## src/rtl/itrx_aib_phy_clk_mux_seq_pkg.sv

```systemverilog
// Shared state encoding and constants for the AIB PHY clock-mux switch sequencer.
// Types only; carries no latency and no flow control.
package itrx_aib_phy_clk_mux_seq_pkg;

  typedef enum logic [2:0] {
    IDLE     = 3'd0,
    GATE_OFF = 3'd1,
    SWITCH   = 3'd2,
    GATE_ON  = 3'd3,
    DONE     = 3'd4
  } state_t;

  // A zero settle request still spends one cycle in each phase.
  localparam int SETTLE_MIN = 1;

endpackage

```

## src/rtl/itrx_aib_phy_clk_mux_seq_cnt.sv

```systemverilog
// Loadable down-counter that saturates at zero; load wins over decrement.
// Zero flag reflects the registered count; no flow control.
module itrx_aib_phy_clk_mux_seq_cnt #(
  parameter int CNT_W = 8
) (
  input  logic             clk,
  input  logic             rst,
  input  logic             i_load,
  input  logic [CNT_W-1:0] i_load_val,
  input  logic             i_dec,
  output logic             o_zero
);

  logic [CNT_W-1:0] r_cnt;
  logic             w_zero;

  assign w_zero = (r_cnt == '0);
  assign o_zero = w_zero;

  always_ff @(posedge clk) begin
    if (rst) begin
      r_cnt <= '0;
    end else if (i_load) begin
      r_cnt <= i_load_val;
    end else if (i_dec && !w_zero) begin
      r_cnt <= r_cnt - CNT_W'(1);
    end
  end

endmodule

```

## src/rtl/itrx_aib_phy_clk_mux_seq.sv

```systemverilog
// Glitch-free clock-switch sequencer: gate off old source, flip select, gate on new, N cycles each.
// All outputs registered; accept-to-ready is 3N+2 cycles; requests while busy are dropped.
module itrx_aib_phy_clk_mux_seq
  import itrx_aib_phy_clk_mux_seq_pkg::*;
#(
  parameter logic RESET_SEL = 1'b0,
  parameter int   CNT_W     = 8
) (
  input  logic             clk,
  input  logic             rst,
  input  logic             req_vld,
  input  logic             req_sel,
  output logic             req_rdy,
  input  logic [CNT_W-1:0] settle_cyc,
  output logic             msel,
  output logic             gate_en0,
  output logic             gate_en1,
  output logic             done,
  output logic             busy
);

  state_t           r_state;
  state_t           w_state_nxt;
  logic             r_msel;
  logic             r_gate_en0;
  logic             r_gate_en1;
  logic             r_done;
  logic             r_busy;
  logic             r_rdy;
  logic [CNT_W-1:0] r_nm1;

  logic             w_msel_nxt;
  logic             w_gate_en0_nxt;
  logic             w_gate_en1_nxt;
  logic             w_accept;
  logic [CNT_W-1:0] w_settle_nm1;
  logic             w_cnt_load;
  logic [CNT_W-1:0] w_cnt_load_val;
  logic             w_cnt_dec;
  logic             w_cnt_zero;

  assign w_accept     = req_vld && r_rdy;
  assign w_settle_nm1 = (settle_cyc < CNT_W'(SETTLE_MIN)) ? '0
                                                          : settle_cyc - CNT_W'(SETTLE_MIN);

  itrx_aib_phy_clk_mux_seq_cnt #(
    .CNT_W (CNT_W)
  ) u_cnt (
    .clk        (clk),
    .rst        (rst),
    .i_load     (w_cnt_load),
    .i_load_val (w_cnt_load_val),
    .i_dec      (w_cnt_dec),
    .o_zero     (w_cnt_zero)
  );

  always_comb begin
    w_state_nxt    = r_state;
    w_msel_nxt     = r_msel;
    w_gate_en0_nxt = r_gate_en0;
    w_gate_en1_nxt = r_gate_en1;
    w_cnt_load     = 1'b0;
    w_cnt_load_val = r_nm1;
    w_cnt_dec      = 1'b0;

    case (r_state)
      IDLE: begin
        if (w_accept) begin
          if (req_sel == r_msel) begin
            w_state_nxt = DONE;
          end else begin
            w_state_nxt    = GATE_OFF;
            w_cnt_load     = 1'b1;
            w_cnt_load_val = w_settle_nm1;
            if (r_msel) begin
              w_gate_en1_nxt = 1'b0;
            end else begin
              w_gate_en0_nxt = 1'b0;
            end
          end
        end
      end

      GATE_OFF: begin
        if (w_cnt_zero) begin
          w_state_nxt = SWITCH;
          w_msel_nxt  = ~r_msel;
          w_cnt_load  = 1'b1;
        end else begin
          w_cnt_dec = 1'b1;
        end
      end

      SWITCH: begin
        // Both enables are held low here so the select flip happens with no clock passing.
        w_gate_en0_nxt = 1'b0;
        w_gate_en1_nxt = 1'b0;
        if (w_cnt_zero) begin
          w_state_nxt = GATE_ON;
          w_cnt_load  = 1'b1;
          if (r_msel) begin
            w_gate_en1_nxt = 1'b1;
          end else begin
            w_gate_en0_nxt = 1'b1;
          end
        end else begin
          w_cnt_dec = 1'b1;
        end
      end

      GATE_ON: begin
        if (w_cnt_zero) begin
          w_state_nxt = DONE;
        end else begin
          w_cnt_dec = 1'b1;
        end
      end

      DONE: begin
        w_state_nxt = IDLE;
      end

      default: begin
        w_state_nxt = IDLE;
      end
    endcase
  end

  always_ff @(posedge clk) begin
    if (rst) begin
      r_state    <= IDLE;
      r_msel     <= RESET_SEL;
      r_gate_en0 <= ~RESET_SEL;
      r_gate_en1 <= RESET_SEL;
      r_done     <= 1'b0;
      r_busy     <= 1'b0;
      r_rdy      <= 1'b1;
      r_nm1      <= '0;
    end else begin
      r_state    <= w_state_nxt;
      r_msel     <= w_msel_nxt;
      r_gate_en0 <= w_gate_en0_nxt;
      r_gate_en1 <= w_gate_en1_nxt;
      r_done     <= (w_state_nxt == DONE);
      r_busy     <= (w_state_nxt != IDLE);
      r_rdy      <= (w_state_nxt == IDLE);
      if (w_accept) begin
        r_nm1 <= w_settle_nm1;
      end
    end
  end

  assign msel     = r_msel;
  assign gate_en0 = r_gate_en0;
  assign gate_en1 = r_gate_en1;
  assign done     = r_done;
  assign busy     = r_busy;
  assign req_rdy  = r_rdy;

endmodule

```

## config.mk

```make
export PLATFORM = asap7
export DESIGN_NAME = itrx_aib_phy_clk_mux_seq
export DESIGN_NICKNAME = d
export VERILOG_FILES = /design/src/rtl/itrx_aib_phy_clk_mux_seq_pkg.sv /design/src/rtl/itrx_aib_phy_clk_mux_seq_cnt.sv /design/src/rtl/itrx_aib_phy_clk_mux_seq.sv
export SDC_FILE = /design/constraint.sdc
export NUM_CORES = 1
export LEC_CHECK = 0
export ABC_AREA = 1
export BUFFER_PORTS_ARGS = -buffer_cell BUFx2_ASAP7_75t_R
export CAP_MARGIN = 20
export CORE_MARGIN = 3
export CORE_UTILIZATION = 30
export CORNER = BC
export CTS_CLUSTER_DIAMETER = 25
export DETAILED_ROUTE_END_ITERATION = 8
export GPL_ROUTABILITY_DRIVEN = 0
export PLACE_DENSITY_LB_ADDON = 0.12
export SYNTH_ARGS = -nofsm -noshare
export SYNTH_HDL_FRONTEND = slang
export SYNTH_SLANG_ARGS = --single-unit
```

## constraint.sdc

```tcl
# times in ps, capacitances in fF
create_clock -name clk -period 320 [get_ports clk]
set_clock_uncertainty 20 [all_clocks]
set_input_delay 16 -clock clk [delete_from_list [all_inputs] [get_ports clk]]
set_output_delay 16 -clock clk [all_outputs]
set_load 1 [all_outputs]
```

Word-level counts from Yosys, hierarchy flattened

Cells that the tools add are included.

Register bits: 25
Input bits: 12

Add/subtract/negate cells: 2
Order comparisons: 1
Equality and inequality tests: 9
Multiplexer cells: 30
Bitwise operators: 1
Reduce and logical (&&, ||, !) cells: 14

Operators by type and width:

| cell                | count |
|---|---|
| $mux 8              | 6 |
| $sub 8x1->8 const B | 2 |
| $mux 1              | 15 |
| $mux 3              | 5 |
| $pmux 3 s4          | 1 |
| $logic_not 8->1     | 1 |
| $lt 8x1->1 const B  | 1 |
| $ne 2x2->1 const B  | 4 |
| $reduce_and 4->1    | 2 |
| $eq 3x2->1 const B  | 2 |
| $logic_not 3->1     | 2 |
| $pmux 1 s2          | 3 |
| $reduce_bool 2->1   | 2 |
| $eq 3x1->1 const B  | 1 |
| $eq 3x3->1 const B  | 1 |
| $reduce_bool 3->1   | 1 |
| $reduce_or 3->1     | 1 |
| $logic_and 1x1->1   | 2 |
| $reduce_and 2->1    | 1 |
| $reduce_or 2->1     | 1 |
| $eq 1x1->1          | 1 |
| $logic_not 1->1     | 1 |
| $not 1->1           | 1 |

Depth between registers and ports, before layout

Gate-level depths: netlist of run 1.

Depth after elaboration: 6
Depth in mapped cells: 10
Mapped depth without buffers: 9

By module

A second synthesis of run 1 with hierarchy kept.

Cells, all modules: 217
Area total of the unflattened synthesis: 26.769 um^2

By module, submodules not included:

| module                       | instances | cells an instance | area an instance (um^2) | sequential area each (um^2) |
|---|---|---|---|---|
| itrx_aib_phy_clk_mux_seq     | 1         | 146               | 18.065                  | 4.666 |
| itrx_aib_phy_clk_mux_seq_cnt | 1         | 71                | 8.704                   | 2.333 |

Worst setup path after synthesis of run 1

Ideal clock, no wire load.

Kind: register to register
Start: reg r_msel (netlist: msel)
End: reg u_cnt.r_cnt[0]
Library setup time: 14.9 ps
Arrival time: 191.8 ps
Required time: 285.1 ps
Slack: 93.3 ps
Stages on the path, launching flop included: 9
Path buffers: 0
Path through: DFFHQNx1 XOR2x1 NOR2x2 NAND2x2 INVx5 NOR2x2 NAND2x2 OAI21x1 AOI21x1

Word-level cells in the longest chain between the ends: 5
Elaborated cells on any way between the ends: 9
Classes of those cells: eq/ne (1); mux (7); reduce/logical (1)

RTL lines:

| what                                        | RTL line                           | RTL |
|---|---|---|
| start: declaration                          | itrx_aib_phy_clk_mux_seq.sv:24     | `logic r_msel;` |
| start signal: assignment                    | itrx_aib_phy_clk_mux_seq.sv:141    | `r_msel <= w_msel_nxt;` |
| $eq 1x1->1 *                                | itrx_aib_phy_clk_mux_seq.sv:69     | `if (req_sel == r_msel) begin` |
| $mux 1 or $mux 8 (tied branches)            | itrx_aib_phy_clk_mux_seq.sv:69     |  |
| $mux 1 or $mux 8 (tied branches)            | itrx_aib_phy_clk_mux_seq.sv:68     | `if (w_accept) begin` |
| $pmux 1 s2 or $mux 8 (tied branches)        | itrx_aib_phy_clk_mux_seq.sv:66     | `case (r_state)` |
| $mux 8 or $reduce_bool 2->1 (tied branches) | --                                 |  |
| end signal: assignment                      | itrx_aib_phy_clk_mux_seq_cnt.sv:24 | `r_cnt <= i_load_val;` |
| end signal: assignment                      | itrx_aib_phy_clk_mux_seq_cnt.sv:26 | `r_cnt <= r_cnt - CNT_W'(1);` |
| end: declaration                            | itrx_aib_phy_clk_mux_seq_cnt.sv:14 | `logic [CNT_W-1:0] r_cnt;` |

Mark *: on every way between the ends. The rest lies on a longest branch, timed or not.
A chain may end at the register's enable or synchronous reset.

Final worst setup path of run 1

Start: reg r_msel (netlist: msel)
End: reg u_cnt.r_cnt[3]

Same word-level chain as after synthesis.

==> impl_metrics.json, run 1 <==
{
  "dr_wl_m3_um": 233,
  "netlist_area_um2": 25.3,
  "h-tree-depth": 1,
  "numPortBuffers": 17,
  "diodes": 0,
  "avgSynthCellArea_um2": 0.119,
  "critPathArrivalTime_ps": 272,
  "ys_top_cells_by_area": "DFFHQNx1 (28%), AOI21x1 (13%), NOR2x1 (8.7%)",
  "worst_slew_pin_slew_ps": 92.6,
  "cp_max_fo": 10,
  "dieHeight_um": 15.2,
  "rsz0062_at_grt": "false",
  "postCtsResizedCells": 0,
  "fin_nets": 262,
  "cts_setup_buffers": 0,
  "clockBufferDepth": 2,
  "start_util": 0.311,
  "hold_buffers": 19,
  "p_leak_nw": 17.2,
  "ctsRootBufferMaster": "BUFx2",
  "most-common-layout-cells": "BUFx2 (39), INVx1 (31), AOI21x1 (28)",
  "min_to": "u_cnt.r_cnt[6]",
  "dp_hpwl_um": 397,
  "yosysSeqAreaShare": 0.277,
  "worst_r2r_endpoint": "u_cnt.r_cnt[3]",
  "r2r_setup_slack_ps": 56,
  "routed-via-count": 1682,
  "core_area_um2": 81.3,
  "hold_viol": 0,
  "first_pass_iters": 2,
  "rows": 33,
  "wirelength_um": 496,
  "placed_area_um2": 28.1,
  "critical_path.endpoint_type": "flop",
  "antenna_left": 0,
  "min_from": "settle_cyc[6]",
  "drt-wirelength-per-cell_um": 1.57,
  "utilization": 0.366,
  "cap_violations": 0,
  "netlist.area_leader.share": 0.277,
  "r2r_start": "msel",
  "critical_path_class": "flop to flop",
  "worstRegToRegCells": 7,
  "period_share": 0.825,
  "cts_inserted_buffers": 3,
  "layout_setup_ws_ps": 56.2,
  "min_period_ps": 264,
  "final_area_um2": 29.7,
  "die_w_um": 15.2,
  "synth.largest_area_cell": "DFFHQNx1",
  "finalSetupTns_ps": 0,
  "clkLatencyLatePin_ps": 40,
  "ios": 18,
  "slew_violations": 0,
  "grt_pass1_vias": 1685,
  "ys_warn_count": 1,
  "pre_cts_slack_ps": 62.1,
  "clkTransAtPathRegs_ps": 36,
  "m4WireLength_um": 32,
  "grt-ovfl-total": 0,
  "ys_ff_latch": 24,
  "powerDensity_nw_per_um2": 21600,
  "area_delta_synth_final_pct": 17.7,
  "yosysUniqueCellTypes": 23,
  "finalSetupViolations": 0,
  "cp.required_ps": 328,
  "min_path_type": "input pin to flop",
  "cts_tree": "built",
  "cpPeakStageDelay_ps": 56,
  "drive_above_1_share": 0.329,
  "start_kind": "flop",
  "die_area_um2": 230,
  "crit_chain": "XOR2x1 -> NOR2x2 -> NAND2x2 -> OAI21x1 -> NOR2x2 -> AOI21x1 -> AOI21x1",
  "drt-m2-wl_um": 211,
  "slew_headroom": 0.711,
  "drc": 0,
  "viasPerCell": 5.34,
  "hold-path-cell-count": 7,
  "grt_pass1_wl_um": 827,
  "synth_nets": 225,
  "syn_inst": 213,
  "ir_drop_uv": 3210,
  "crit_slowest_cell": "DFFHQNx1",
  "fmax_mhz": 3790,
  "grt_use_total": 0.0281,
  "final_common_cell": "BUFx2",
  "holdWs_ps": 0.743,
  "drt-initial-drc-count": 20,
  "cts_sinks": 24,
  "grt_max_degree": 15,
  "outcome": "finished, final reports clean"
}
## synth_stat cells (all sizes together)
| master | count |
|---|---|
| NAND2 | 30 |
| NOR3 | 1 |
| NAND3 | 2 |
| XNOR2 | 2 |
| XOR2 | 8 |
| DFFHQN | 24 |
| NOR2 | 30 |
| INV | 35 |
| AND2 | 6 |
| AND3 | 2 |
| OA211 | 3 |
| OAI21 | 15 |
| AO21 | 15 |
| BUF | 4 |
| OA21 | 8 |
| AOI21 | 28 |
## sequential cells by signal, summed over array words and instances (netlist names)
name,cells
gate_en0,1
r_state,3
busy,1
u_cnt.r_cnt,8
gate_en1,1
req_rdy,1
msel,1
r_nm1,8
## power by group
| group | internal [W] | total (W) | switching, W |
|---|---|---|---|
| sequential | 0.000165 | 0.000189 | 0.0000241 |
| combinational | 0.000161 | 0.000400 | 0.000239 |
| clock | 0.0000148 | 0.0000539 | 0.0000392 |
| total | 0.000341 | 0.000643 | 0.000302 |
## worst max path at each step
stage	start	endpoint	slack [ps]	cells past startpoint
6_report	msel	u_cnt.r_cnt[3]	56	7
5_1_grt	req_rdy	u_cnt.r_cnt[3]	42	8
4_1_cts	msel	u_cnt.r_cnt[3]	57	7
3_5_place_dp	msel	u_cnt.r_cnt[3]	62	7
3_3_place_gp	msel	u_cnt.r_cnt[2]	64	7
2_1_floorplan	msel	u_cnt.r_cnt[0]	93	8
## stage by stage
step / instances / total power (W)
final: 315 / 0.000643
after global routing: 315 / 0.000675
after CTS: 315 / 0.000651
after detailed placement: 292 / 0.000590
after global placement: 292 / 0.000591
after floorplan: 213 / 0.000551
## logic make-up (layout without fill, tap and decap cells)
family          count (synthesis)  after routing  share of synthesized area
compound gates                 69             69                      0.297
simple gates                   71             71                      0.282
xor+xnor                       10             10                     0.0641
buf+inv                        39             75                     0.0802
flops                          24             24                      0.277
## metal layers
| layer | global-route usage | vias up | part of all wire |
|---|---|---|---|
| M1 | - | 746 | - |
| M2 | 0.0608 | 891 | 0.43 |
| M7 | 0 | - | 0 |
| M3 | 0.0534 | 33 | 0.47 |
| M4 | 0.0108 | 12 | 0.065 |
| M6 | 0 | 0 | 0 |
| M5 | 0.0115 | 0 | 0.036 |
## cell type report
class	instances	area (um^2)
tap	66	1.92
fill	439	51.6
multi-input combinational	150	16.2
clock inverter	1	0.0729
timing repair buffer	36	2.62
inverter	35	1.66
clock buffer	3	0.219
sequential	24	7.00
## worst max-delay path: cells and delay by family (launching register included)
kind,cells,cell delay [ps]
AO/OA/AOI/OAI,3,68
AND/OR/NAND/NOR,3,78
XOR/XNOR,1,26
flip-flops,1,56
No activity file was read; power rests on OpenSTA's default activity.
==> run 2: changes to the inputs <==
clock period = 245 ps   (was 320 ps; I/O delays follow)
==> impl_metrics.json, run 2 (synthesis results as in run 1) <==
{
  "ctsRootBufferMaster": "BUFx2",
  "crit_family": "simple AND/OR/NAND/NOR gates",
  "cp_max_fo": 7,
  "clkLatencyLatePin_ps": 39,
  "numPortBuffers": 17,
  "grt_max_degree": 15,
  "ir_drop_uv": 3440,
  "most-common-layout-cells": "BUFx2 (36), INVx1 (31), AOI21x1 (28)",
  "finalSetupViolations": 0,
  "rsz0062_at_grt": "false",
  "dieHeight_um": 15.2,
  "min_period_ps": 227,
  "r2r_start": "u_cnt.r_cnt[2]",
  "fin_nets": 268,
  "clkTransAtPathRegs_ps": 34,
  "grt-ovfl-total": 0,
  "core_area_um2": 81.3,
  "rows": 33,
  "cpMostUsedCell": "NAND2x2",
  "slew_headroom": 0.713,
  "stdcell_count": 321,
  "cts_tree": "built",
  "nFillCells": 444,
  "critical_path.endpoint_type": "flop",
  "antenna_left": 0,
  "grt_use_total": 0.0277,
  "fmax_mhz": 4400,
  "multiInputGateArea_um2": 16.2,
  "final_common_cell": "BUFx2",
  "die_area_um2": 230,
  "cpPeakStageDelay_ps": 52,
  "die_w_um": 15.2,
  "worstRegToRegCells": 9,
  "critical_path_class": "flop to flop",
  "outcome": "finished, final reports clean",
  "h-tree-depth": 1,
  "drt-wirelength-per-cell_um": 1.57,
  "wirelength_um": 505,
  "grt_pass1_wl_um": 828,
  "period_share": 0.928,
  "p_leak_nw": 18.0,
  "routed-via-count": 1723,
  "cts_sinks": 24,
  "dp_hpwl_um": 408,
  "viasPerCell": 5.37,
  "min_from": "settle_cyc[0]",
  "grt_pass1_vias": 1730,
  "seq_area_um2": 7.00,
  "cts_inserted_buffers": 3,
  "min_to": "r_nm1[0]",
  "hold-path-cell-count": 6,
  "hold_viol": 0,
  "critPathArrivalTime_ps": 239,
  "r2r_setup_slack_ps": 18,
  "drive_above_1_share": 0.345,
  "crit_buf_inv": 2,
  "drc": 0,
  "clockBufferDepth": 2,
  "cp.required_ps": 257,
  "min_path_type": "input pin to flop",
  "diodes": 0,
  "finalSetupTns_ps": 0,
  "dp.cells": 299,
  "cap_violations": 0,
  "start_util": 0.311,
  "drt-initial-drc-count": 16,
  "start_kind": "flop",
  "worst_slew_pin_slew_ps": 91.8,
  "crit_slowest_cell": "DFFHQNx1",
  "crit_chain": "NAND2x1 -> NOR2x2 -> NAND2x2 -> OAI21x1 -> INVx1 -> NOR2x2 -> NAND2x2 -> NAND2x2 -> INVx4",
  "postCtsResizedCells": 0,
  "slew_violations": 0,
  "first_pass_iters": 2,
  "area_delta_synth_final_pct": 20.0,
  "powerDensity_nw_per_um2": 28500,
  "ios": 18,
  "reg_top3": "r_nm1: 8 flops, u_cnt.r_cnt: 8 flops, r_state: 3 flops",
  "worst_r2r_endpoint": "busy"
}
[run 2: routing by layer]
metal	wire [um]	up-vias	part of all wire	GRT usage
M1	-	759	-	-
M2	207	914	0.41	0.0589
M3	245	40	0.49	0.0542
M4	35	10	0.069	0.0104
M5	17	0	0.034	0.0109
M6	0	0	0	0
M7	0	-	0	0
[run 2: worst max-delay path by stage]
stage	startpoint	endpoint	slack [ps]	depth (start not counted)
after floorplan	msel	u_cnt.r_cnt[0]	18	8
after global placement	u_cnt.r_cnt[2]	u_cnt.r_cnt[0]	16	8
after detailed placement	msel	u_cnt.r_cnt[1]	14	8
after CTS	msel	u_cnt.r_cnt[0]	10	8
after global routing	u_cnt.r_cnt[2]	busy	7	9
final	u_cnt.r_cnt[2]	busy	18	9
[run 2: timing repair]
item | CTS | global route
endpoints found under the hold margin | 17 | 0
setup endpoints to repair | 0 | 5
setup buffers | 0 | 2
hold buffers | 16 | 0
[run 2: per-stage QoR]
stage | worst slack (ps) | hold slack (ps) | utilization | instance area (um^2) | total power (W)
6_report | 17.6 | 1.26 | 0.373 | 30.3 | 0.000863
3_3_place_gp | 15.7 | 20.3 | 0.353 | 28.7 | 0.000792
5_1_grt | 6.79 | 1.10 | 0.373 | 30.3 | 0.000900
3_5_place_dp | 13.9 | 19.5 | 0.353 | 28.7 | 0.000790
4_1_cts | 10.1 | 0.595 | 0.371 | 30.1 | 0.000866
2_1_floorplan | 18.3 | -0.660 | - | 25.3 | 0.000719
[run 2: cell type report]
class / count / area share
repair buffers: 42 / 0.105
inverters: 35 / 0.0548
well taps: 66 / 0.0635
clock buffers: 3 / 0.00722
flip-flops and latches: 24 / 0.231
clock inverters: 1 / 0.00241
multi-input cells: 150 / 0.536
[run 2: where the power goes]
part | internal, W | switching (W) | leakage (nW)
Combinational | 0.000228 | 0.000319 | 14.0
Clock | 0.0000194 | 0.0000522 | 0.179
Sequential | 0.000215 | 0.0000295 | 3.83
Total | 0.000462 | 0.000401 | 18.0
[run 2: worst min-delay path: stages]
cell     delay (ps)
BUFx2            10
BUFx2            14
BUFx2            13
INVx1             5
NAND2x1          13
AOI21x1           8
==> run 3: changes to the inputs <==
clock period = 283 ps   (was 245 ps; I/O delays follow)
==> impl_metrics.json, run 3 (synthesis results as in run 1) <==
{
  "final_common_cell": "BUFx2",
  "netSwitchingFraction": 0.467,
  "routed-via-count": 1683,
  "start_util": 0.311,
  "finalSetupTns_ps": 0,
  "ios": 18,
  "outcome": "finished, final reports clean",
  "finalSetupViolations": 0,
  "grt_max_degree": 15,
  "drt-wirelength-per-cell_um": 1.53,
  "crit_chain": "XOR2x1 -> NOR2x2 -> NAND2x2 -> INVx5 -> NOR2x2 -> NAND2x2 -> OAI21x1 -> AOI21x1",
  "cp.required_ps": 290,
  "clockBufferDepth": 2,
  "cts_setup_buffers": 0,
  "grt_pass1_vias": 1626,
  "cts_sinks": 24,
  "r2r_start": "msel",
  "powerDensity_nw_per_um2": 24400,
  "grt_pass1_wl_um": 781,
  "grt-ovfl-total": 0,
  "drive_above_1_share": 0.332,
  "p_sw_w": 0.000340,
  "clkLatencyLatePin_ps": 39,
  "critical_path_class": "flop to flop",
  "p_int_w": 0.000387,
  "worst_slew_pin_slew_ps": 94.5,
  "dp_hpwl_um": 394,
  "r2r_setup_slack_ps": 33,
  "hold_buffers": 18,
  "clkTransAtPathRegs_ps": 34,
  "combPwrFrac": 0.625,
  "cts_inserted_buffers": 3,
  "clockPowerShare": 0.081,
  "critical_path.endpoint_type": "flop",
  "die_w_um": 15.2,
  "area_delta_synth_final_pct": 18.1,
  "min_period_ps": 250,
  "core_area_um2": 81.3,
  "worstRegToRegCells": 8,
  "ir_drop_uv": 3380,
  "utilization": 0.367,
  "diodes": 0,
  "pwr-share-seq": 0.294,
  "slew_violations": 0,
  "wirelength_um": 482,
  "cpPeakStageDelay_ps": 56,
  "reg_top3": "r_nm1: 8 flops, u_cnt.r_cnt: 8 flops, r_state: 3 flops",
  "seq_area_um2": 7.00,
  "rsz0062_at_grt": "false",
  "ctsRootBufferMaster": "BUFx2",
  "hold_viol": 0,
  "rows": 33,
  "min_from": "settle_cyc[7]",
  "die_area_um2": 230,
  "cp_max_fo": 10,
  "nFillCells": 440,
  "dieHeight_um": 15.2,
  "min_to": "r_nm1[4]",
  "power_w": 0.000727,
  "viasPerCell": 5.33,
  "cts_tree": "built",
  "crit_slowest_cell": "DFFHQNx1",
  "first_pass_iters": 2,
  "antenna_left": 0,
  "postCtsResizedCells": 0,
  "worst_r2r_endpoint": "u_cnt.r_cnt[1]",
  "h-tree-depth": 1,
  "fmax_mhz": 3990,
  "grt_use_total": 0.0264,
  "period_share": 0.885,
  "min_path_type": "input pin to flop",
  "most-common-layout-cells": "BUFx2 (38), INVx1 (31), AOI21x1 (28)",
  "fin_nets": 263,
  "cap_violations": 0,
  "numPortBuffers": 17,
  "hold-path-cell-count": 5,
  "p_leak_nw": 17.3,
  "critPathArrivalTime_ps": 258,
  "slew_headroom": 0.705,
  "multiInputGateArea_um2": 16.2,
  "drt-initial-drc-count": 24,
  "drc": 0,
  "start_kind": "flop"
}
-- run 3: cell count changes in the layout (fill, tap and decap cells not counted), sizes merged --
cell / before / now
BUF: 45 / 40
-- run 3: how the worst max path moves through the flow --
stage / cells after the start / slack, ps / end / start
global route: 8 / 25 / u_cnt.r_cnt[1] / msel
floorplan: 8 / 56 / u_cnt.r_cnt[0] / msel
finish: 8 / 33 / u_cnt.r_cnt[1] / msel
CTS: 8 / 33 / u_cnt.r_cnt[1] / msel
detailed placement: 8 / 38 / u_cnt.r_cnt[5] / msel
global placement: 8 / 40 / u_cnt.r_cnt[0] / msel
-- run 3: final cells by class --
class                      count  share of cell area
clock buffer                   3             0.00733
clock inverter                 1             0.00244
inverter                      35              0.0557
multi-input combinational    150               0.544
sequential                    24               0.234
tap                           66              0.0645
timing repair buffer          37              0.0914
-- run 3: critical path, delay by kind of cell, from the launching register on --
| kind | cells | cell delay, ps |
|---|---|---|
| AO/OA/AOI/OAI | 2 | 24 |
| buffers and inverters | 1 | 18 |
| AND/OR/NAND/NOR | 4 | 89 |
| XOR/XNOR | 1 | 27 |
| flip-flops | 1 | 56 |
-- run 3: per-stage QoR --
step / instances / instance area, um^2 / setup slack [ps] / hold slack, ps
floorplan: 213 / 25.3 / 56.3 / 1.24
global placement: 294 / 28.2 / 39.9 / 22.1
detailed placement: 294 / 28.2 / 37.8 / 21.5
CTS: 316 / 29.8 / 33.0 / 1.08
global route: 316 / 29.8 / 24.7 / 1.59
finish: 316 / 29.8 / 32.5 / 1.96
-- run 3: power groups by stage --
stage | clock network, W | logic, W | registers, W
2_1_floorplan | 0 | 0.000406 | 0.000217
3_3_place_gp | 0 | 0.000453 | 0.000220
3_5_place_dp | 0 | 0.000451 | 0.000219
4_1_cts | 0.0000616 | 0.000459 | 0.000214
5_1_grt | 0.0000654 | 0.000480 | 0.000216
6_report | 0.0000588 | 0.000455 | 0.000214
-- run 3: layer usage --
layer  GRT usage  vias up  wire, um
M7             0        -         0
M6             0        0         0
M5        0.0104        0        18
M4        0.0106       12        35
M3        0.0520       34       229
M2        0.0551      889       198
M1             -      748         -
